--- src/rtl/fp32_divider_if.sv ---
`default_nettype none
// ============================================================================
// Module      : fp32_divider_if
// Description : Operand/result handshake bundle for the FP32 divider.
//               master = operand sequencer, slave = divider.
// Revision    : 1.0  initial release
// ============================================================================
interface fp32_divider_if;
  logic [31:0] x_data;
  logic [31:0] y_data;
  logic        x_rdy;
  logic        y_rdy;
  logic [31:0] z_data;
  logic        done;
  logic        busy;

  modport master (
    output x_data, y_data, x_rdy, y_rdy,
    input  z_data, done, busy
  );

  modport slave (
    input  x_data, y_data, x_rdy, y_rdy,
    output z_data, done, busy
  );
endinterface
`default_nettype wire

--- src/rtl/fp32_divider.sv ---
`default_nettype none
// ============================================================================
// Module      : fp32_divider
// Description : Multi-cycle IEEE-754 single-precision divider, z = x / y.
//               Restoring mantissa division (one quotient bit per cycle),
//               round-to-nearest-even, gradual underflow.
//               Optional macro FP32_DIV_FTZ_EN: denormal inputs read as zero
//               and tiny results flush to signed zero.
// Revision    : 1.0  initial release
// ============================================================================
module fp32_divider #(
  parameter int DIV_ITERS = 27
) (
  input  logic          clk,
  input  logic          rst_n,
  fp32_divider_if.slave bus
);

  typedef enum logic [3:0] {
    IDLE, UNPACK, SPECIAL, NORM_X, NORM_Y, DIVIDE,
    NORM_Z, DENORM, ROUND, PACK, DONE
  } state_t;

  localparam logic signed [9:0] c_EMIN     = -10'sd126;
  localparam logic signed [9:0] c_EMAX     = 10'sd127;
  localparam logic signed [9:0] c_BIAS     = 10'sd127;
  localparam logic        [4:0] c_DIV_LAST = 5'(DIV_ITERS - 1);
  localparam logic       [31:0] c_QNAN     = 32'h7FC0_0000;

  state_t state, state_next;

  // Captured operands and unpacked fields
  logic [31:0]        r_x, r_y;
  logic               r_zs;
  logic signed [9:0]  r_xe, r_ye, r_ze;
  logic [23:0]        r_xm, r_ym;
  // Division state
  logic [25:0]        r_rem;
  logic [25:0]        r_q;
  logic [4:0]         r_cnt;
  // Result mantissa with rounding bits
  logic [23:0]        r_zm;
  logic               r_guard, r_round, r_sticky;
  logic               r_special;
  logic [31:0]        r_special_val;
  // Outputs
  logic [31:0]        r_z;
  logic               r_done;

  // Field views of the captured operands
  logic [7:0]  w_x_exp, w_y_exp;
  logic [22:0] w_x_man, w_y_man;
  assign w_x_exp = r_x[30:23];
  assign w_y_exp = r_y[30:23];
  assign w_x_man = r_x[22:0];
  assign w_y_man = r_y[22:0];

  // Operand classification
  logic w_x_zero, w_y_zero, w_x_inf, w_y_inf, w_x_nan, w_y_nan;
`ifdef FP32_DIV_FTZ_EN
  assign w_x_zero = (w_x_exp == 8'd0);
  assign w_y_zero = (w_y_exp == 8'd0);
`else
  assign w_x_zero = (w_x_exp == 8'd0) && (w_x_man == 23'd0);
  assign w_y_zero = (w_y_exp == 8'd0) && (w_y_man == 23'd0);
`endif
  assign w_x_inf = (w_x_exp == 8'hFF) && (w_x_man == 23'd0);
  assign w_y_inf = (w_y_exp == 8'hFF) && (w_y_man == 23'd0);
  assign w_x_nan = (w_x_exp == 8'hFF) && (w_x_man != 23'd0);
  assign w_y_nan = (w_y_exp == 8'hFF) && (w_y_man != 23'd0);

  logic        w_sign, w_is_nan, w_is_special;
  logic [31:0] w_special_val;
  assign w_sign       = r_x[31] ^ r_y[31];
  assign w_is_nan     = w_x_nan | w_y_nan | (w_x_zero & w_y_zero) | (w_x_inf & w_y_inf);
  assign w_is_special = w_is_nan | w_x_inf | w_y_inf | w_x_zero | w_y_zero;
  assign w_special_val = w_is_nan ? c_QNAN :
                         w_x_inf  ? {w_sign, 8'hFF, 23'd0} :
                         w_y_inf  ? {w_sign, 31'd0} :
                         w_y_zero ? {w_sign, 8'hFF, 23'd0} :
                                    {w_sign, 31'd0};

  // Unbiased exponents; denormals sit at the minimum exponent
  logic signed [9:0] w_xe_unb, w_ye_unb;
  assign w_xe_unb = (w_x_exp == 8'd0) ? c_EMIN : ($signed({2'b00, w_x_exp}) - c_BIAS);
  assign w_ye_unb = (w_y_exp == 8'd0) ? c_EMIN : ($signed({2'b00, w_y_exp}) - c_BIAS);

  // With flush-to-zero no non-zero operand lacks its hidden bit
  logic w_x_norm_done, w_y_norm_done;
`ifdef FP32_DIV_FTZ_EN
  assign w_x_norm_done = 1'b1;
  assign w_y_norm_done = 1'b1;
`else
  assign w_x_norm_done = r_xm[23];
  assign w_y_norm_done = r_ym[23];
`endif

  // One restoring-division step
  logic        w_ge;
  logic [25:0] w_rsub;
  logic [26:0] w_q_next;
  logic        w_div_last;
  assign w_ge       = (r_rem >= {2'b00, r_ym});
  assign w_rsub     = w_ge ? (r_rem - {2'b00, r_ym}) : r_rem;
  assign w_q_next   = {r_q, w_ge};
  assign w_div_last = (r_cnt == c_DIV_LAST);

  logic w_ze_tiny, w_round_up;
  assign w_ze_tiny  = (r_ze < c_EMIN);
  assign w_round_up = r_guard & (r_round | r_sticky | r_zm[0]);

  // Final packing of the rounded result
  logic [7:0]  w_exp_field;
  logic [31:0] w_packed;
  assign w_exp_field = r_ze[7:0] + 8'd127;
  assign w_packed = r_special     ? r_special_val :
                    (r_ze > c_EMAX) ? {r_zs, 8'hFF, 23'd0} :
                    !r_zm[23]     ? {r_zs, 8'h00, r_zm[22:0]} :
                                    {r_zs, w_exp_field, r_zm[22:0]};

  // State register
  always_ff @(posedge clk or negedge rst_n) begin
    if (!rst_n) state <= IDLE;
    else        state <= state_next;
  end

  // Next-state logic
  always_comb begin
    state_next = state;
    case (state)
      IDLE:    if (bus.x_rdy && bus.y_rdy) state_next = UNPACK;
      UNPACK:  state_next = SPECIAL;
      SPECIAL: state_next = w_is_special ? PACK : NORM_X;
      NORM_X:  if (w_x_norm_done) state_next = NORM_Y;
      NORM_Y:  if (w_y_norm_done) state_next = DIVIDE;
      DIVIDE:  if (w_div_last) state_next = NORM_Z;
      NORM_Z: begin
        if (r_zm[23]) begin
`ifdef FP32_DIV_FTZ_EN
          state_next = w_ze_tiny ? PACK : ROUND;
`else
          state_next = DENORM;
`endif
        end
      end
      DENORM:  if (!w_ze_tiny) state_next = ROUND;
      ROUND:   state_next = PACK;
      PACK:    state_next = DONE;
      DONE:    state_next = IDLE;
      default: state_next = IDLE;
    endcase
  end

  // Datapath: each state updates only the registers it owns
  always_ff @(posedge clk or negedge rst_n) begin
    if (!rst_n) begin
      r_x           <= 32'd0;
      r_y           <= 32'd0;
      r_zs          <= 1'b0;
      r_xe          <= 10'sd0;
      r_ye          <= 10'sd0;
      r_ze          <= 10'sd0;
      r_xm          <= 24'd0;
      r_ym          <= 24'd0;
      r_rem         <= 26'd0;
      r_q           <= 26'd0;
      r_cnt         <= 5'd0;
      r_zm          <= 24'd0;
      r_guard       <= 1'b0;
      r_round       <= 1'b0;
      r_sticky      <= 1'b0;
      r_special     <= 1'b0;
      r_special_val <= 32'd0;
      r_z           <= 32'd0;
      r_done        <= 1'b0;
    end else begin
      case (state)
        IDLE: begin
          if (bus.x_rdy && bus.y_rdy) begin
            r_x <= bus.x_data;
            r_y <= bus.y_data;
          end
        end
        UNPACK: begin
          r_zs <= w_sign;
          r_xe <= w_xe_unb;
          r_ye <= w_ye_unb;
          r_xm <= {(w_x_exp != 8'd0), w_x_man};
          r_ym <= {(w_y_exp != 8'd0), w_y_man};
        end
        SPECIAL: begin
          r_special     <= w_is_special;
          r_special_val <= w_special_val;
        end
        NORM_X: begin
          if (!w_x_norm_done) begin
            r_xm <= {r_xm[22:0], 1'b0};
            r_xe <= r_xe - 10'sd1;
          end
        end
        NORM_Y: begin
          if (!w_y_norm_done) begin
            r_ym <= {r_ym[22:0], 1'b0};
            r_ye <= r_ye - 10'sd1;
          end else begin
            r_ze  <= r_xe - r_ye;
            r_rem <= {2'b00, r_xm};
            r_q   <= 26'd0;
            r_cnt <= 5'd0;
          end
        end
        DIVIDE: begin
          r_rem <= {w_rsub[24:0], 1'b0};
          r_q   <= w_q_next[25:0];
          r_cnt <= r_cnt + 5'd1;
          if (w_div_last) begin
            r_zm     <= w_q_next[26:3];
            r_guard  <= w_q_next[2];
            r_round  <= w_q_next[1];
            r_sticky <= w_q_next[0] | (w_rsub != 26'd0);
          end
        end
        NORM_Z: begin
          if (!r_zm[23]) begin
            // Quotient below 1.0: pull the guard bit up into the mantissa
            r_zm    <= {r_zm[22:0], r_guard};
            r_guard <= r_round;
            r_round <= 1'b0;
            r_ze    <= r_ze - 10'sd1;
          end
`ifdef FP32_DIV_FTZ_EN
          else if (w_ze_tiny) begin
            r_special     <= 1'b1;
            r_special_val <= {r_zs, 31'd0};
          end
`endif
        end
        DENORM: begin
          if (w_ze_tiny) begin
            // Shift through guard/round so rounding still sees exact bits
            r_zm     <= {1'b0, r_zm[23:1]};
            r_guard  <= r_zm[0];
            r_round  <= r_guard;
            r_sticky <= r_sticky | r_round;
            r_ze     <= r_ze + 10'sd1;
          end
        end
        ROUND: begin
          if (w_round_up) begin
            if (&r_zm) begin
              r_zm <= 24'h80_0000;
              r_ze <= r_ze + 10'sd1;
            end else begin
              r_zm <= r_zm + 24'd1;
            end
          end
        end
        PACK: begin
          r_z    <= w_packed;
          r_done <= 1'b1;
        end
        DONE: begin
          r_done <= 1'b0;
        end
        default: begin
          r_done <= 1'b0;
        end
      endcase
    end
  end

  assign bus.z_data = r_z;
  assign bus.done   = r_done;
  assign bus.busy   = (state != IDLE);

endmodule
`default_nettype wire

--- src/flat_wrapper.sv ---
// flat-port wrapper written by rule: the top's interface ports become plain ports
module fp32_divider_flat 
#(
  parameter int DIV_ITERS = 27
)
  (clk, rst_n, bus_x_data, bus_y_data, bus_x_rdy, bus_y_rdy, bus_z_data, bus_done, bus_busy);
  fp32_divider_if bus_i ();
  input  logic clk;
  input  logic rst_n;
  input wire logic [$bits(bus_i.x_data)-1:0] bus_x_data;
  input wire logic [$bits(bus_i.y_data)-1:0] bus_y_data;
  input wire logic [$bits(bus_i.x_rdy)-1:0] bus_x_rdy;
  input wire logic [$bits(bus_i.y_rdy)-1:0] bus_y_rdy;
  output wire logic [$bits(bus_i.z_data)-1:0] bus_z_data;
  output wire logic [$bits(bus_i.done)-1:0] bus_done;
  output wire logic [$bits(bus_i.busy)-1:0] bus_busy;
  assign bus_i.x_data = bus_x_data;
  assign bus_i.y_data = bus_y_data;
  assign bus_i.x_rdy = bus_x_rdy;
  assign bus_i.y_rdy = bus_y_rdy;
  assign bus_z_data = bus_i.z_data;
  assign bus_done = bus_i.done;
  assign bus_busy = bus_i.busy;
  fp32_divider #(.DIV_ITERS(DIV_ITERS)) u_core (.clk(clk), .rst_n(rst_n), .bus(bus_i));
endmodule
--- config.mk ---
export PLATFORM = asap7
export DESIGN_NAME = fp32_divider_flat
export DESIGN_NICKNAME = d
export VERILOG_FILES = /design/src/rtl/fp32_divider_if.sv /design/src/rtl/fp32_divider.sv /design/src/flat_wrapper.sv
export SDC_FILE = /design/constraint.sdc
export NUM_CORES = 1
export LEC_CHECK = 0
export ABC_AREA = 1
export BUFFER_PORTS_ARGS = -buffer_cell BUFx2_ASAP7_75t_R
export CELL_PAD_IN_SITES_DETAIL_PLACEMENT = 1
export CELL_PAD_IN_SITES_GLOBAL_PLACEMENT = 1
export CORE_MARGIN = 1
export CORE_UTILIZATION = 50
export CORNER = BC
export CTS_CLUSTER_DIAMETER = 30
export DETAILED_ROUTE_END_ITERATION = 16
export GPL_ROUTABILITY_DRIVEN = 0
export GPL_TIMING_DRIVEN = 1
export PLACE_DENSITY_LB_ADDON = 0.1
export SETUP_SLACK_MARGIN = 40.0
export SYNTH_ARGS = -nofsm -noshare
export SYNTH_HDL_FRONTEND = slang
export SYNTH_SLANG_ARGS = --single-unit
--- constraint.sdc ---
# times in ps, capacitances in fF
create_clock -name clk -period 749 [get_ports clk]
set_clock_uncertainty 15 [all_clocks]
set_input_delay 74.9 -clock clk [delete_from_list [all_inputs] [get_ports clk]]
set_output_delay 74.9 -clock clk [all_outputs]
set_load 1 [all_outputs]
==> results.json, run 1 <==
{
  "status": "finished clean",
  "max_freq_mhz": 1890,
  "ctsHoldBuffers": 0,
  "cts_resized": 0,
  "ant_nets": 0,
  "p_per_area_mw_per_mm2": 2760,
  "clock_path_buffers": 3,
  "synth.distinct_cells": 44,
  "start_util_pct": 50.7,
  "critPathLaunchType": "flop",
  "wl_mm": 6.14,
  "grt_usage_pct": 12.0,
  "synth.area.top_cells": "DFFASRHQNx1, AO21x1, NAND2x1",
  "fin_cells": 2404,
  "die_w_um": 24.7,
  "drt_drc_violations_left": 0,
  "grt_pass1_vias": 17300,
  "hp-class": "primary input to flop",
  "clk_latency_ps": 69,
  "grt_pass1_wl_mm": 9.49,
  "clkSinkCount": 268,
  "io_buffer_count": 101,
  "place_inst": 2374,
  "cts_setup_buffers": 0,
  "reg2reg_from": "u_core.state[0]$_DFFE_PN0P_",
  "dr.pass1.iters": 4,
  "stdcell_area_um2": 281,
  "synth_top_area_cell": "DFFASRHQNx1",
  "synthArstFlopShare_pct": 100,
  "critical_path_class": "flop to flop",
  "syn_area_per_cell_um2": 0.133,
  "hold_end": "u_core.r_x[9]$_DFFE_PN0P_",
  "netlist_top_cells_count": "INVx1, DFFASRHQNx1, AO21x1, NAND2x1, NOR2x1",
  "synth_seq_area_share_pct": 39.5,
  "drive_above_1_share_pct": 18.8,
  "vdd_ir_drop_max_mv": 2.10,
  "required_ps": 785,
  "report.final.slew_viol_count": 0,
  "dp_hpwl_mm": 4.73,
  "arrival_ps": 567,
  "clk_pin_slew_ps": 14,
  "yosys.area.top_type_share_pct": 39.5,
  "wl_m3_mm": 3.04,
  "holdWs_ps": 3.94,
  "syn_area_um2": 257,
  "critical_path.endpoint_type": "flop",
  "h-tree-depth": 1,
  "cts-root-buf": "BUFx8",
  "post-route-min-period_ps": 530,
  "placed_area_um2": 274,
  "rows": 83,
  "synth_ff_type": "DFFASRHQNx1",
  "reg2reg_depth": 6,
  "synth_seq_cells": 268,
  "wl_m2_mm": 2.44,
  "r2r-end": "u_core.r_ye[5]$_DFFE_PN0P_",
  "drt_iter0_markers": 509,
  "area_growth_pct": 9.14,
  "r2r_setup_slack_ps": 219,
  "yosys.cell_count.top_type": "INVx1",
  "routed_via_density": 7.79,
  "dieArea_um2": 609,
  "grt_max_degree": 96,
  "drv_cap": 0,
  "relSlewSlack_pct": 18.9,
  "rsz0062_at_grt": "no",
  "dr_wl_m4_um": 544,
  "path_max_fanout": 29,
  "hp-start": "bus_x_data[9]",
  "final_nets": 2302,
  "cts_tree": "done",
  "leakage_nw": 160,
  "synthCells": 1929,
  "yosys_warnings": 1,
  "floorplan.die.height_um": 24.7,
  "post_drt_wl_per_cell_um": 2.55,
  "core_area_um2": 507,
  "hold_viol_final": 0,
  "vias": 18700,
  "finalSetupViolCount": 0,
  "overflow": 0,
  "tightest_slew_ps": 260,
  "period_share_pct": 70.8,
  "n_antenna_cell": 0,
  "io_pins": 102,
  "worstHoldPathCells": 2,
  "numCtsBuffers": 17,
  "finalSetupTns_ps": 0
}
-- sequential cells by signal, summed over array words and instances (netlist names), 4 cells and up --
signal / count
u_core.r_ym: 24
u_core.r_ze: 10
u_core.r_xm: 24
u_core.r_rem: 26
u_core.state: 4
u_core.r_xe: 10
u_core.r_x: 32
u_core.r_ye: 10
u_core.r_cnt: 5
u_core.bus.z_data: 32
u_core.r_zm: 24
u_core.r_y: 32
u_core.r_q: 26
-- metrics by stage --
step	utilization, %	setup WS, ps	power (mW)
final	55.3	219	0.775
after global routing	55.3	205	0.796
after CTS	55.3	232	0.778
after detailed placement	54.0	233	0.356
after global placement	54.0	241	0.356
after floorplan	-	411	0.336
-- power by group --
group / switching, mW / internal, mW / total (mW) / leakage, nW
clock network: 0.200 / 0.226 / 0.426 / 6.21
logic: 0.0271 / 0.00686 / 0.0341 / 126
registers: 0 / 0.315 / 0.315 / 27.8
-- final cells by class --
cell class / instances / area (um^2)
well taps: 166 / 4.84
repair buffers: 110 / 8.30
clock inverters: 4 / 0.408
flip-flops and latches: 268 / 102
tie cells: 268 / 11.7
multi-input cells: 1275 / 135
fillers: 3649 / 227
inverters: 288 / 12.7
clock buffers: 25 / 6.07
-- critical path, cell delays in order (launching register included) --
cell and delay (ps):
DFFASRHQNx1 100, INVx1 63, AND3x1 76, NOR2x1 97, INVx1 98, OA21x2 31, OA22x2 18
-- worst max-delay path by stage --
stage                             endpoint  slack [ps]                        start  cells after the start
6_report        u_core.r_ye[5]$_DFFE_PN0P_         219  u_core.state[0]$_DFFE_PN0P_                      6
5_1_grt        u_core.r_zm[23]$_DFFE_PN0P_         205  u_core.state[1]$_DFFE_PN0P_                     10
4_1_cts        u_core.r_zm[23]$_DFFE_PN0P_         232  u_core.state[1]$_DFFE_PN0P_                     10
3_5_place_dp   u_core.r_zm[23]$_DFFE_PN0P_         233  u_core.state[1]$_DFFE_PN0P_                     10
3_3_place_gp   u_core.r_zm[23]$_DFFE_PN0P_         241  u_core.state[1]$_DFFE_PN0P_                     10
2_1_floorplan  u_core.r_sticky$_DFFE_PN0P_         411   u_core.r_ym[1]$_DFFE_PN0P_                     17
-- cell families after synthesis --
family	after synthesis	share of synthesized area (%)
AOI/OAI and AO/OA	606	26.0
and+or+nand+nor	589	21.3
buffers and inverters	385	8.01
DFF	268	39.5
xor gates and xnor gates	74	4.66
adders and majority gates	6	0.476
other	1	0.0170
-- layer usage --
metal	share of wire (%)	GRT usage, %	vias up
M2	40	30.4	10700
M3	49	24.7	1095
M5	1.8	1.48	0
M6	0	0	0
M7	0	0	-
M1	-	-	6810
M4	8.9	1.71	100
-- placed cells by master (no fill, tap or decap), drive strengths merged, types with 62 or more instances in the layout --
cell	synthesis	final
INV	288	292
NAND2	182	182
AOI21	62	62
AO32	69	69
NOR2	159	159
AND3	109	109
OAI21	82	82
DFFASRHQN	268	268
BUF	97	135
TIEHI	1	268
OA21	94	94
AO21	190	190
No activity file was read; power rests on OpenSTA's default activity.
==> run 2, diff against run 1 <==
==> constraint.sdc (replaced) <==
# times in ps, capacitances in fF
create_clock -name clk -period 550 [get_ports clk]
set_clock_uncertainty 15 [all_clocks]
set_input_delay 55 -clock clk [delete_from_list [all_inputs] [get_ports clk]]
set_output_delay 55 -clock clk [all_outputs]
set_load 1 [all_outputs]
==> results.json, run 2 (synthesis gave the netlist of run 1 again) <==
{
  "status": "finished clean",
  "cts_resized": 0,
  "numCtsBuffers": 16,
  "post-route-min-period_ps": 464,
  "critPathLaunchType": "flop",
  "post_drt_wl_per_cell_um": 2.54,
  "power_frac_clock_pct": 53.6,
  "period_share_pct": 84.3,
  "power_frac_seq_pct": 40.5,
  "power_frac_comb_pct": 5.9,
  "final_nets": 2405,
  "cts_tree": "done",
  "path_max_fanout": 21,
  "area_growth_pct": 12.2,
  "arrival_ps": 511,
  "placed_area_um2": 275,
  "swShare_pct": 30.1,
  "clk_pin_slew_ps": 15,
  "mostFrequentLayoutCells": "INVx1, DFFASRHQNx1, TIEHIx1",
  "start_util_pct": 50.7,
  "cp-startpoint": "u_core.state[3]$_DFFE_PN0P_",
  "clkSinkCount": 268,
  "p_per_area_mw_per_mm2": 3670,
  "max_freq_mhz": 2160,
  "vdd_ir_drop_max_mv": 2.78,
  "dr.pass1.iters": 4,
  "finalSetupViolCount": 0,
  "power.internal_uw": 739,
  "drt_drc_violations_left": 0,
  "n_antenna_cell": 0,
  "routed_via_density": 7.67,
  "dieArea_um2": 609,
  "floorplan.die.height_um": 24.7,
  "rows": 83,
  "overflow": 0,
  "critical_path_class": "flop to flop",
  "ant_nets": 0,
  "report.final.slew_viol_count": 0,
  "grt_max_degree": 117,
  "drt_iter0_markers": 508,
  "drv_cap": 0,
  "wl_mm": 6.38,
  "clock_path_buffers": 3,
  "layout_commonest_cell": "INVx1",
  "core_area_um2": 507,
  "hold_viol_final": 0,
  "tightest_slew_ps": 269,
  "io_buffer_count": 101,
  "grt_pass1_wl_mm": 9.90,
  "vias": 19200,
  "h-tree-depth": 1,
  "leakage_nw": 165,
  "relSlewSlack_pct": 16.0,
  "clk_latency_ps": 70,
  "p_sw_uw": 318,
  "hp-class": "primary input to async pin",
  "critical_path.endpoint_type": "flop",
  "stdcell_area_um2": 288,
  "finalSetupTns_ps": 0,
  "drive_above_1_share_pct": 22.3,
  "fillers": 3694,
  "required_ps": 597,
  "rsz0062_at_grt": "no",
  "grt_pass1_vias": 17900,
  "grt_usage_pct": 12.5,
  "io_pins": 102,
  "reg2reg_depth": 12,
  "die_w_um": 24.7,
  "reg2reg_from": "u_core.state[3]$_DFFE_PN0P_",
  "dp_hpwl_mm": 4.68,
  "cts-root-buf": "BUFx8"
}
==> run 2: cell count changes in the layout (fill, tap and decap cells not counted) <==
cell | previous run | this run
INVx4 | 2 | 1
BUFx6f | 2 | 4
BUFx8 | 6 | 4
BUFx3 | 6 | 14
BUFx2 | 105 | 197
INVx8 | 1 | 0
INVx3 | 2 | 6
CKINVDCx6p67 | 0 | 1
==> run 2: metrics by stage <==
stage	power (mW)	hold slack (ps)	utilization, %	setup WS (ps)	std cells
2_1_floorplan	0.458	22.1	-	212	2196
3_3_place_gp	0.485	24.3	54.2	96.1	2384
3_5_place_dp	0.486	24.6	54.2	87.1	2384
4_1_cts	1.06	1.36	56.9	84.8	2507
5_1_grt	1.09	2.96	56.9	70.0	2507
6_report	1.06	1.63	56.9	86.1	2507
==> run 2: final cells by class <==
cell class                      count  area (um^2)  area share (%)
Clock inverter                      7        0.816           0.283
Inverter                          288         12.7            4.42
Clock buffer                       21         5.57            1.93
Multi-Input combinational cell   1275          135            46.8
Sequential cell                   268          102            35.2
Tie cell                          268         11.7            4.07
Tap cell                          166         4.84            1.68
Timing Repair Buffer              214         16.1            5.60
==> run 2: power groups by stage <==
| stage | clock network, mW | logic, mW | registers [mW] |
|---|---|---|---|
| 6_report | 0.567 | 0.0627 | 0.428 |
| 5_1_grt | 0.591 | 0.0668 | 0.427 |
| 4_1_cts | 0.571 | 0.0607 | 0.429 |
| 3_5_place_dp | 0 | 0.0461 | 0.440 |
| 3_3_place_gp | 0 | 0.0459 | 0.439 |
| 2_1_floorplan | 0 | 0.0188 | 0.439 |
==> run 2: path summary, 6_finish.rpt <==
kind / endpoint / slack (ps)
setup / recovery: u_core.r_zm[23]$_DFFE_PN0P_ / 86
hold / removal: u_core.r_x[9]$_DFFE_PN0P_ / 2
setup reg to reg: u_core.r_zm[23]$_DFFE_PN0P_ / 86
hold reg to reg: u_core.bus.z_data[26]$_DFFE_PN0P_ / 25
max in group asynchronous: u_core.state[0]$_DFFE_PN0P_ / 365
min in group clk: u_core.r_x[26]$_DFFE_PN0P_ / 5
==> run 2: metal layers <==
| layer | part of all wire [%] | vias up | routed length, um | track usage, % |
|---|---|---|---|---|
| M6 | 0 | 0 | 0 | 0 |
| M2 | 39 | 11000 | 2490 | 30.7 |
| M3 | 50 | 1106 | 3220 | 26.2 |
| M7 | 0 | - | 0 | 0 |
| M4 | 8.8 | 101 | 563 | 2.16 |
| M5 | 1.8 | 0 | 113 | 1.70 |
| M1 | - | 7015 | - | - |
==> run 2: worst max-delay path, stage by stage, from the launching register on <==
cell         delay [ps]
DFFASRHQNx1          55
INVx1                25
NOR2x2               23
NAND2x1              23
NOR2x1               41
INVx1                31
NOR2x1               17
AO21x1               20
NOR2x1               32
AND2x2               46
INVx1                69
AO221x1              38
OA22x2               19
==> run 2: repair_timing <==
| item | 4_1_cts | 5_1_grt |
|---|---|---|
| endpoints found under the hold margin | 65 | 0 |
| hold buffers | 95 | 0 |
| setup endpoints to repair | 0 | 0 |
| setup buffers | 0 | 0 |
